## src/rtl/mem_arbiter.sv

```systemverilog
// Arbiter that lets the fetch (imem) and load/store (dmem) requesters share one memory port,
// with one transaction in flight. Optional imem anti-starvation: MEM_ARBITER_FAIRNESS_EN.
module mem_arbiter #(
    parameter int ADDR_W       = 32,
    parameter int DATA_W       = 32,
    parameter int STARVE_LIMIT = 4
) (
    input  logic              clk_i,
    input  logic              reset_i,

    input  logic              imem_req_i,
    input  logic [ADDR_W-1:0] imem_addr_i,
    output logic              imem_gnt_o,
    output logic              imem_rvalid_o,
    output logic [DATA_W-1:0] imem_rdata_o,

    input  logic              dmem_req_i,
    input  logic              dmem_we_i,
    input  logic [ADDR_W-1:0] dmem_addr_i,
    input  logic [DATA_W-1:0] dmem_wdata_i,
    input  logic [1:0]        dmem_size_i,
    output logic              dmem_gnt_o,
    output logic              dmem_rvalid_o,
    output logic [DATA_W-1:0] dmem_rdata_o,

    output logic              mem_req_o,
    output logic              mem_we_o,
    output logic [ADDR_W-1:0] mem_addr_o,
    output logic [DATA_W-1:0] mem_wdata_o,
    output logic [1:0]        mem_size_o,
    input  logic              mem_gnt_i,
    input  logic              mem_rvalid_i,
    input  logic [DATA_W-1:0] mem_rdata_i
);

    localparam logic [1:0] MEM_ACCESS_SIZE_WORD = 2'b10;

    typedef enum logic [1:0] {
        IDLE,
        REQ,
        WAIT
    } state_t;

    state_t            state;
    state_t            state_next;

    logic              owner_dmem;
    logic              we_q;
    logic [ADDR_W-1:0] addr_q;
    logic [DATA_W-1:0] wdata_q;
    logic [1:0]        size_q;

    logic              gnt_imem;
    logic              gnt_dmem;
    logic              resp;
    logic              force_imem;

`ifdef MEM_ARBITER_FAIRNESS_EN
    localparam int CNT_W = $clog2(STARVE_LIMIT + 1);
    localparam logic [CNT_W-1:0] LIMIT = CNT_W'(STARVE_LIMIT);

    logic [CNT_W-1:0] starve_cnt;

    assign force_imem = (starve_cnt == LIMIT);

    // Counts dmem wins only while imem is actually waiting.
    always_ff @(posedge clk_i) begin
        if (reset_i) begin
            starve_cnt <= '0;
        end else if (gnt_imem) begin
            starve_cnt <= '0;
        end else if (gnt_dmem) begin
            if (!imem_req_i) begin
                starve_cnt <= '0;
            end else if (starve_cnt != LIMIT) begin
                starve_cnt <= starve_cnt + CNT_W'(1);
            end
        end
    end
`else
    assign force_imem = 1'b0;
`endif

    always_ff @(posedge clk_i) begin
        if (reset_i) begin
            state <= IDLE;
        end else begin
            state <= state_next;
        end
    end

    // Grants and responses are blanked while reset is asserted.
    always_comb begin
        state_next = state;
        gnt_imem   = 1'b0;
        gnt_dmem   = 1'b0;
        resp       = 1'b0;
        mem_req_o  = 1'b0;
        case (state)
            IDLE: begin
                if (!reset_i) begin
                    if (imem_req_i && (!dmem_req_i || force_imem)) begin
                        gnt_imem   = 1'b1;
                        state_next = REQ;
                    end else if (dmem_req_i) begin
                        gnt_dmem   = 1'b1;
                        state_next = REQ;
                    end
                end
            end
            REQ: begin
                mem_req_o = 1'b1;
                if (mem_gnt_i) begin
                    if (mem_rvalid_i) begin
                        resp       = !reset_i;
                        state_next = IDLE;
                    end else begin
                        state_next = WAIT;
                    end
                end
            end
            WAIT: begin
                if (mem_rvalid_i) begin
                    resp       = !reset_i;
                    state_next = IDLE;
                end
            end
            default: state_next = IDLE;
        endcase
    end

    always_ff @(posedge clk_i) begin
        if (reset_i) begin
            owner_dmem <= 1'b0;
            we_q       <= 1'b0;
            addr_q     <= '0;
            wdata_q    <= '0;
            size_q     <= '0;
        end else if (gnt_dmem) begin
            owner_dmem <= 1'b1;
            we_q       <= dmem_we_i;
            addr_q     <= dmem_addr_i;
            wdata_q    <= dmem_wdata_i;
            size_q     <= dmem_size_i;
        end else if (gnt_imem) begin
            owner_dmem <= 1'b0;
            we_q       <= 1'b0;
            addr_q     <= imem_addr_i;
            wdata_q    <= '0;
            size_q     <= MEM_ACCESS_SIZE_WORD;
        end
    end

    assign mem_we_o      = we_q;
    assign mem_addr_o    = addr_q;
    assign mem_wdata_o   = wdata_q;
    assign mem_size_o    = size_q;

    assign imem_gnt_o    = gnt_imem;
    assign dmem_gnt_o    = gnt_dmem;
    assign imem_rvalid_o = resp && !owner_dmem;
    assign dmem_rvalid_o = resp && owner_dmem;
    assign imem_rdata_o  = imem_rvalid_o ? mem_rdata_i : '0;
    assign dmem_rdata_o  = dmem_rvalid_o ? mem_rdata_i : '0;

endmodule

```

## config.mk

```make
export PLATFORM = ihp-sg13g2
export DESIGN_NAME = mem_arbiter
export DESIGN_NICKNAME = d
export VERILOG_FILES = /design/src/rtl/mem_arbiter.sv
export SDC_FILE = /design/constraint.sdc
export NUM_CORES = 1
export LEC_CHECK = 0
export BUFFER_PORTS_ARGS = -buffer_cell sg13g2_buf_4
export CAP_MARGIN = 20
export CORE_MARGIN = 20
export CORE_UTILIZATION = 47
export CTS_CLUSTER_SIZE = 8
export DETAILED_ROUTE_END_ITERATION = 12
export GPL_TIMING_DRIVEN = 0
export PLACE_DENSITY = 0.84
export SLEW_MARGIN = 20
export SYNTH_ARGS = -nofsm -noshare
export SYNTH_HDL_FRONTEND = slang
export SYNTH_SLANG_ARGS = --single-unit
```

## constraint.sdc

```tcl
create_clock -name clk_i -period 2.3 [get_ports clk_i]
set_input_delay 0 -clock clk_i [delete_from_list [all_inputs] [get_ports clk_i]]
set_output_delay 0 -clock clk_i [all_outputs]
set_load 0.01 [all_outputs]
```

### Yosys cells after proc, flatten, opt, wreduce, memory -nomap -nowiden

Cells that the tools add are included.

* register bits: 70
* input port bits: 137
* output and inout port bits: 136
* word-level logic and storage cells: 48

* eq/ne operators: 5
* muxes and demuxes: 28
* reduce and logical (&&, ||, !) cells: 9

Operators with widths (number)
* 32-bit two-way mux: 6
* 2-bit two-way mux: 7
* 1-bit two-way mux: 13
* 2-bit one-hot mux with 3 select lines: 1
* 2-bit != test, second input constant: 2
* 1-bit logical AND: 3
* 1-bit zero test: 3
* 3-bit != test, second input constant: 1
* 3-bit AND reduction: 1
* 2-bit by 1-bit equality test with 1-bit output, second input constant: 1
* 2-bit equality test, second input constant: 1
* 2-bit zero test: 1
* 1-bit one-hot mux with 2 select lines: 1
* 2-bit nonzero test: 1

### Logic depth before layout (Yosys ltp)

Gate-level depths: netlist of run 1.

* depth in word-level cells: 7
* depth in mapped cells: 7
* mapped depth without buffers: 3

### Least setup slack after synthesis of run 1

Ideal clock, no wire load.

* kind: register to register
* start point: register state[1]
* end point: register addr_q[10], in the netlist mem_addr_o[10]
* setup time: 0.130 ns
* arrival time: 0.689 ns
* required time: 2.170 ns
* setup slack: 1.481 ns
* cell stages (with the launch flop): 6
* buffers on the path: 2
* clock period less this slack: 0.819 ns
* cell sequence: dfrbpq_1 > or2_1 > buf_4 > buf_1 > o21ai_1 > nor3_1

* longest elaborated chain between the ends: 3
* elaborated cells between the ends (all ways): 5
* classes of those cells: mux (3); reduce/logical (2)

Ends and longest elaborated chain
* start, declared: line 44 `state_t state;`
* start signal, assigned: line 88 `state <= state_next;`
* 2-bit zero test *: line 99 `case (state)`
* 1-bit two-way mux: line 99
* 32-bit two-way mux or 2-bit nonzero test (tied branches)
* end signal, assigned: line 142 `addr_q <= dmem_addr_i;`
* end signal, assigned: line 148 `addr_q <= imem_addr_i;`
* end, declared: line 49 `logic [ADDR_W-1:0] addr_q;`

Mark *: on every way between the ends. The rest lies on a longest branch, timed or not.
A chain may end at the register's enable or synchronous reset.

### Worst setup path after layout of run 1

* start point: register state[0]
* end point: register addr_q[4], in the netlist mem_addr_o[4]

Same word-level chain as after synthesis.

==> summary.md, run 1 <==
| Metric | Value |
|---|---|
| Post-synthesis xor/xnor area fraction | `0%` |
| Syn-to-layout area delta | `94.8%` |
| RD Place Congestion | `0.605` |
| Metal4 Usage GRT | `4.12%` |
| All-Layer GR Usage | `between 10% and 20%` |
| Pin count of the biggest net entering global routing | `17` |
| Worst Hold Launch | `dmem_req_i` |
| Setup ws final | `0.441 ns` |
| Share of layout cells above drive strength 1 | `30.5%` |
| Layout Skew | `0.00845 ns` |
| Max_cap viols | `0` |
| Unique cell type count in the Yosys netlist | `20` |
| CP Capture Type | `flop` |
| Sequential element share of the synthesized area | `46.6%` |
| Metal2 wire length | `18200 um` |
| Clock buffer depth | `2` |
| Max H-tree Level | `4` |
| Final setup fails | `0` |
| Inst Count DP | `905` |
| Final Hold Viols | `0` |
| TritonCTS clock tree | `done` |
| Final ANT Viol Nets | `0` |
| Violated checks | `max-fanout violations` |
| Total power divided by cell area | `252 mW/mm2` |
| # rows | `32` |
| DP HPWL | `22100 um` |
| RSZ-0062 raised after global routing | `false` |
| # IOs | `273` |
| Minimum clock period | `1.86 ns` |
| Post-Synthesis Cells | `slightly above 500` |
| Per-cell routed wire length | `35.9 um` |
| Yosys warns | `1` |
| Slew Viols, Final | `0` |
| Synthesized area | `between 0.007 and 0.008 mm2` |
| DR DRC count | `0` |
| Seq cells post-synth | `70` |
| Non-Filler Instances | `1038` |
| Metal3 WL post-DR | `roughly 14000 um` |
| Most Crowded Layer GR | `Metal2` |
| Diodes inserted | `0` |
| Initial core utilization | `48.7%` |
| GR Layer Usage Metal2 | `a little under 50%` |
| Tap cells | `0` |
| Reg clk slew, reported paths | `approximately 0.04 ns` |
| Max FO, Critical Path | `8` |
| Setup TNS | `0 ns` |
| Initial antenna violation count | `0` |
| Tcrit/Tclk final | `around four fifths` |
| Largest family of logic cells by synthesized area | `simple AND/OR/NAND/NOR gates` |
| Routed vias/inst | `approximately 6.5` |
| Metal3 GRT Util | `23.3%` |
| Total CTS buffers | `17` |
| Routed wl Metal4 | `approximately 5100 um` |
| Leak | `252 nW` |
| Die width | `165 um` |
| Run status | `complete, but fails checks` |
| Simple-gate area share of the yosys netlist | `26.8%` |
| Pre-CTS setup slack | `1.01 ns` |
| Final Core Density | `94.9%` |
| Filler cell count | `272` |
| Max-fanout violation count | `1` |
| PortBufs | `270` |
| R2R depth | `8` |
| DRT Pass-1 Iters | `4` |
| Multi-input gate area | `0.00294 mm2` |
| First-pass GRT wire length | `53600 um` |
| Vias in the first global route | `6318` |
| Hold crit path type | `in -> reg` |
| Mux contribution to synthesized area | `0%` |
| WS Path Type | `reg -> reg` |
| Post-synthesis compound-gate area fraction | `about an eighth` |
| Startpoint Class | `flop` |
| DRT Wirelength | `37300 um` |
| Die H | `165 um` |
| Number of DRC markers in iteration 0 | `slightly above 600` |
| CP required | `about 2.5 ns` |
| Syn avg cell area | `14.3 um2` |
| CTS root buffer | `buf_4` |
| CP startpoint | `state[0]` |
| Max-Slew Margin vs Limit | `roughly nine tenths` |
| # clock sinks | `70` |
| Via count | `6700` |
| Grt ovf | `0` |
| Reg-to-reg startpoint | `state[0]` |
| Worst Hold Depth | `4` |
| Worst skew pair latency | `about 0.33 ns` |
| Reg area | `0.00343 mm2` |
| Worst slew pin tran | `0.263 ns` |
| Fmax | `0.538 GHz` |
| Peak VDD IR | `4.66 mV` |
| Crit path DAT | `about 2.1 ns` |
| Final nets | `about 1200` |
| Die area | `0.0272 mm2` |
| CORE AREA | `~0.015 mm2` |
-- metrics by stage --
step	power (mW)	cell area, um2	hold WS, ns
after global routing	3.69	14300	0.0670
after CTS	3.48	14300	0.00360
after global placement	2.39	11800	0.171
after floorplan	2.07	7850	0.0811
after detailed placement	2.44	12100	0.148
final	3.61	14300	0.0744
-- area by class of cell --
| class | count | share of cell area, % |
|---|---|---|
| clock buffers | 17 | 2.74 |
| flip-flops and latches | 70 | 23.9 |
| tie cells | 70 | 3.55 |
| inverters | 70 | 2.67 |
| multi-input cells | 316 | 20.5 |
| plain buffers | 58 | 4.16 |
| clock inverters | 10 | 0.380 |
| repair buffers | 427 | 42.0 |
-- worst max-delay path: stages, from the launching register on --
cell and delay [ns]:
dfrbpq_1 0.24, or2_1 0.11, buf_4 0.10, buf_1 0.18
buf_2 0.15, buf_1 0.23, o21ai_1 0.16, nor3_1 0.14
dlygate4sd3_1 0.43
-- routing by layer --
layer | part of all wire, % | up-vias
Metal1 | - | 2781
Metal2 | 49 | 3246
Metal3 | 37 | 661
Metal4 | 14 | 12
Metal5 | 0.18 | -
-- cell usage in the layout, fill, tap and decap left out --
cell,count
a21o_1,3
a21oi_1,35
a221oi_1,1
buf_1,80
buf_2,15
buf_4,280
buf_8,21
dfrbpq_1,70
dlygate4sd3_1,106
inv_1,79
inv_2,1
nand2_1,2
nand2b_1,37
nand3b_1,1
nand4_1,34
nor2_1,4
nor2b_1,1
nor3_1,129
o21ai_1,66
or2_1,3
tiehi,70
-- state kept, by name, summed over array words and instances, names as in the netlist --
name,flops
mem_addr_o,32
mem_wdata_o,32
mem_size_o,2
state,2
mem_we_o,1
owner_dmem,1
-- logic make-up (layout without fill, tap and decap cells) --
family / Yosys count / in the layout
other: 1 / 70
DFF: 70 / 70
and+or+nand+nor: 211 / 211
AOI/OAI and AO/OA: 105 / 105
buffers and inverters: 128 / 582
-- cell usage after synthesis --
cell      number  area [um2]
nor2b_1        1        9.07
a21o_1         3        38.1
nand2b_1      37         336
nor2_1         4        29.0
tiehi          1        7.26
dfrbpq_1      70        3430
a221oi_1       1        14.5
nor3_1       129        1170
a21oi_1       35         318
inv_2          1        7.26
nand2_1        2        14.5
buf_1         29         210
nand4_1       34         370
inv_1         69         376
nand3b_1       1        12.7
or2_1          3        27.2
buf_4          9         131
buf_2         15         136
buf_8          5         118
o21ai_1       66         599
-- what timing repair did --
item,in CTS,in global routing
hold buffers,106,0
hold endpoints to repair,70,0
resized for setup,0,0
setup buffers,0,0
-- final timing paths --
path,end,slack [ns]
worst max-delay path,mem_addr_o[4],0.44
worst min-delay path,mem_wdata_o[6],0.07
worst max register to register,mem_addr_o[4],0.44
worst min register to register,mem_wdata_o[3],0.31
-- where the power goes --
group | internal [mW] | switching (mW) | total, mW
logic | 0.452 | 0.391 | 0.843
registers | 1.77 | 0.0486 | 1.82
clock network | 0.537 | 0.409 | 0.946
total | 2.76 | 0.848 | 3.61
No activity file was read; power rests on OpenSTA's default activity.
==> run 2, diff against run 1 <==
Settings changed: CORE_UTILIZATION 47 to 46, PLACE_DENSITY 0.84 to 0.83.
Clock period 2.3 ns to 1.8 ns, I/O delays scaled along.
==> summary.md, run 2 (same netlist as run 1, synthesis figures left out) <==
| Metric | Value |
|---|---|
| Setup bufs post-CTS | `0 (unchanged)` |
| Peak VDD IR | `9.07 mV (was 4.66 mV)` |
| Crit path DAT | `2.10 ns (was 2.07 ns)` |
| Most frequent cells in the layout | `280 x buf_4, 120 x nor3_1, 107 x dlygate4sd3_1, 79 x inv_1 (was 280 x buf_4, 129 x nor3_1, 106 x dlygate4sd3_1, 80 x buf_1, 79 x inv_1)` |
| Die width | `166 um (was 165 um)` |
| Max-fanout violation count | `1 (unchanged)` |
| Syn-to-layout area delta | `96.1% (was 94.8%)` |
| Setup TNS | `-0.115 ns (was 0 ns)` |
| Setup ws final | `-0.0779 ns (was 0.441 ns)` |
| Number of DRC markers in iteration 0 | `925 (was 613)` |
| Max H-tree Level | `4 (unchanged)` |
| Leak | `257 nW (was 252 nW)` |
| Max-Slew Margin vs Limit | `90.5% (was 89.5%)` |
| DRT Pass-1 Iters | `5 (was 4)` |
| # clock sinks | `70 (unchanged)` |
| Total power divided by cell area | `321 mW/mm2 (was 252 mW/mm2)` |
| Cell Chain, Critical Path | `or2_1, buf_4, buf_1, buf_1, buf_2, o21ai_1, nor3_1, dlygate4sd3_1 (was or2_1, buf_4, buf_1, buf_2, buf_1, o21ai_1, nor3_1, dlygate4sd3_1)` |
| Worst path slowest cell | `dlygate4sd3_1 (unchanged)` |
| Tap cells | `0 (unchanged)` |
| CORE AREA | `0.0153 mm2 (was 0.0151 mm2)` |
| Max FO, Critical Path | `8 (unchanged)` |
| PortBufs | `270 (unchanged)` |
| Final ANT Viol Nets | `0 (unchanged)` |
| Routed vias/inst | `6.62 (was 6.45)` |
| Violated checks | `max-fanout violations, negative setup slack (was max-fanout violations)` |
| First-pass GRT wire length | `53800 um (was 53600 um)` |
| CTS root buffer | `buf_4 (unchanged)` |
| Initial core utilization | `48.1% (was 48.7%)` |
| Startpoint Class | `flop (unchanged)` |
| Total CTS buffers | `17 (unchanged)` |
| Worst path most repeated cell | `buf_1 (unchanged)` |
| DRT Wirelength | `40000 um (was 37300 um)` |
| Layout Skew | `0.0116 ns (was 0.00845 ns)` |
| Max_cap viols | `0 (unchanged)` |
| Reg clk slew, reported paths | `0.03 ns (was 0.04 ns)` |
| Slew Viols, Final | `0 (unchanged)` |
| DP HPWL | `22400 um (was 22100 um)` |
| Clock buffer depth | `2 (unchanged)` |
| Per-cell routed wire length | `38.5 um (was 35.9 um)` |
| Minimum clock period | `1.88 ns (was 1.86 ns)` |
| TritonCTS clock tree | `done (unchanged)` |
| All-Layer GR Usage | `17.6% (was 18.3%)` |
| Final Hold Viols | `0 (unchanged)` |
| Vias in the first global route | `6392 (was 6318)` |
| Pin count of the biggest net entering global routing | `17 (unchanged)` |
| Share of layout cells above drive strength 1 | `32.3% (was 30.5%)` |
| Tcrit/Tclk final | `104% (was 80.8%)` |
| Hold WS | `0.118 ns (was 0.0744 ns)` |
| Run status | `complete, but fails checks (unchanged)` |
| # IOs | `273 (unchanged)` |
| CP required | `2.02 ns (was 2.51 ns)` |
| Peak per-stage delay on the critical path | `0.44 ns (was 0.43 ns)` |
| RD Place Congestion | `0.653 (was 0.605)` |
| Final setup fails | `3 (was 0)` |
| WS Path Type | `reg -> reg (unchanged)` |
| Hold crit path type | `in -> reg (unchanged)` |
| Fmax | `0.533 GHz (was 0.538 GHz)` |
| DR DRC count | `0 (unchanged)` |
| Die H | `166 um (was 165 um)` |
| Commonest non-fill, non-tap cell in the layout | `buf_4 (unchanged)` |
| Final nets | `1168 (was 1167)` |
| Via count | `6880 (was 6700)` |
| Initial antenna violation count | `0 (unchanged)` |
| Diodes inserted | `0 (unchanged)` |
| CP Capture Type | `flop (unchanged)` |
| Worst skew pair latency | `0.34 ns (was 0.33 ns)` |
| # rows | `32 (unchanged)` |
| Worst slew pin tran | `0.238 ns (was 0.263 ns)` |
| Die area | `0.0277 mm2 (was 0.0272 mm2)` |
| Grt ovf | `0 (unchanged)` |
-- run 2: cell count changes in the layout (fill, tap and decap cells not counted) --
| cell | before | now |
|---|---|---|
| nor3_2 | 0 | 9 |
| dlygate4sd3_1 | 106 | 107 |
| buf_2 | 15 | 25 |
| nor3_1 | 129 | 120 |
| buf_1 | 80 | 70 |
-- run 2: area by class of cell --
class	count	area (um2)
Fill cell	283	851
Buffer	58	595
Clock buffer	17	392
Timing Repair Buffer	428	6050
Clock inverter	10	54.4
Sequential cell	70	3430
Inverter	70	383
Tie cell	70	508
Multi-Input combinational cell	316	3000
-- run 2: final timing paths --
path / cells after the start / startpoint / slack [ns] / end
setup / recovery: 8 / state[1] / -0.08 / mem_addr_o[6]
hold / removal: 5 / dmem_req_i / 0.12 / mem_wdata_o[12]
setup reg to reg: 8 / state[1] / -0.08 / mem_addr_o[6]
hold reg to reg: 2 / mem_size_o[1] / 0.30 / mem_size_o[1]
-- run 2: stage by stage --
stage	std cells	instance area [um2]	power [mW]	setup WS, ns	utilization (%)
after floorplan	584	7850	2.64	0.981	-
after global placement	854	11800	3.05	0.842	77.1
after detailed placement	905	12100	3.12	0.503	79.5
after CTS	1039	14300	4.46	0.112	93.9
after global routing	1039	14400	4.74	-0.0762	94.4
final	1039	14400	4.63	-0.0779	94.4
-- run 2: layer usage --
layer / wire length [um] / track usage (%)
Metal3: 15400 / 23.8
Metal5: 68 / 0
Metal2: 18600 / 47.4
Metal4: 5920 / 2.43
-- run 2: timing repair --
| item | in CTS | in global routing |
|---|---|---|
| endpoints found under the hold margin | 70 | 0 |
| endpoints found under the setup margin | 0 | 40 |
| gates resized for setup | 0 | 19 |
| hold buffers | 107 | 0 |
-- run 2: critical path, delay by kind of cell (launching register included) --
kind                   cells  cell delay, ns
AOI/OAI and AO/OA          1            0.14
DFF                        1            0.25
and+or+nand+nor            2            0.31
buffers and inverters      5            1.05
-- run 2: report_power, final --
part	internal [mW]	switching, mW
clock	0.688	0.521
sequential	2.26	0.0617
combinational	0.582	0.524
total	3.53	1.11
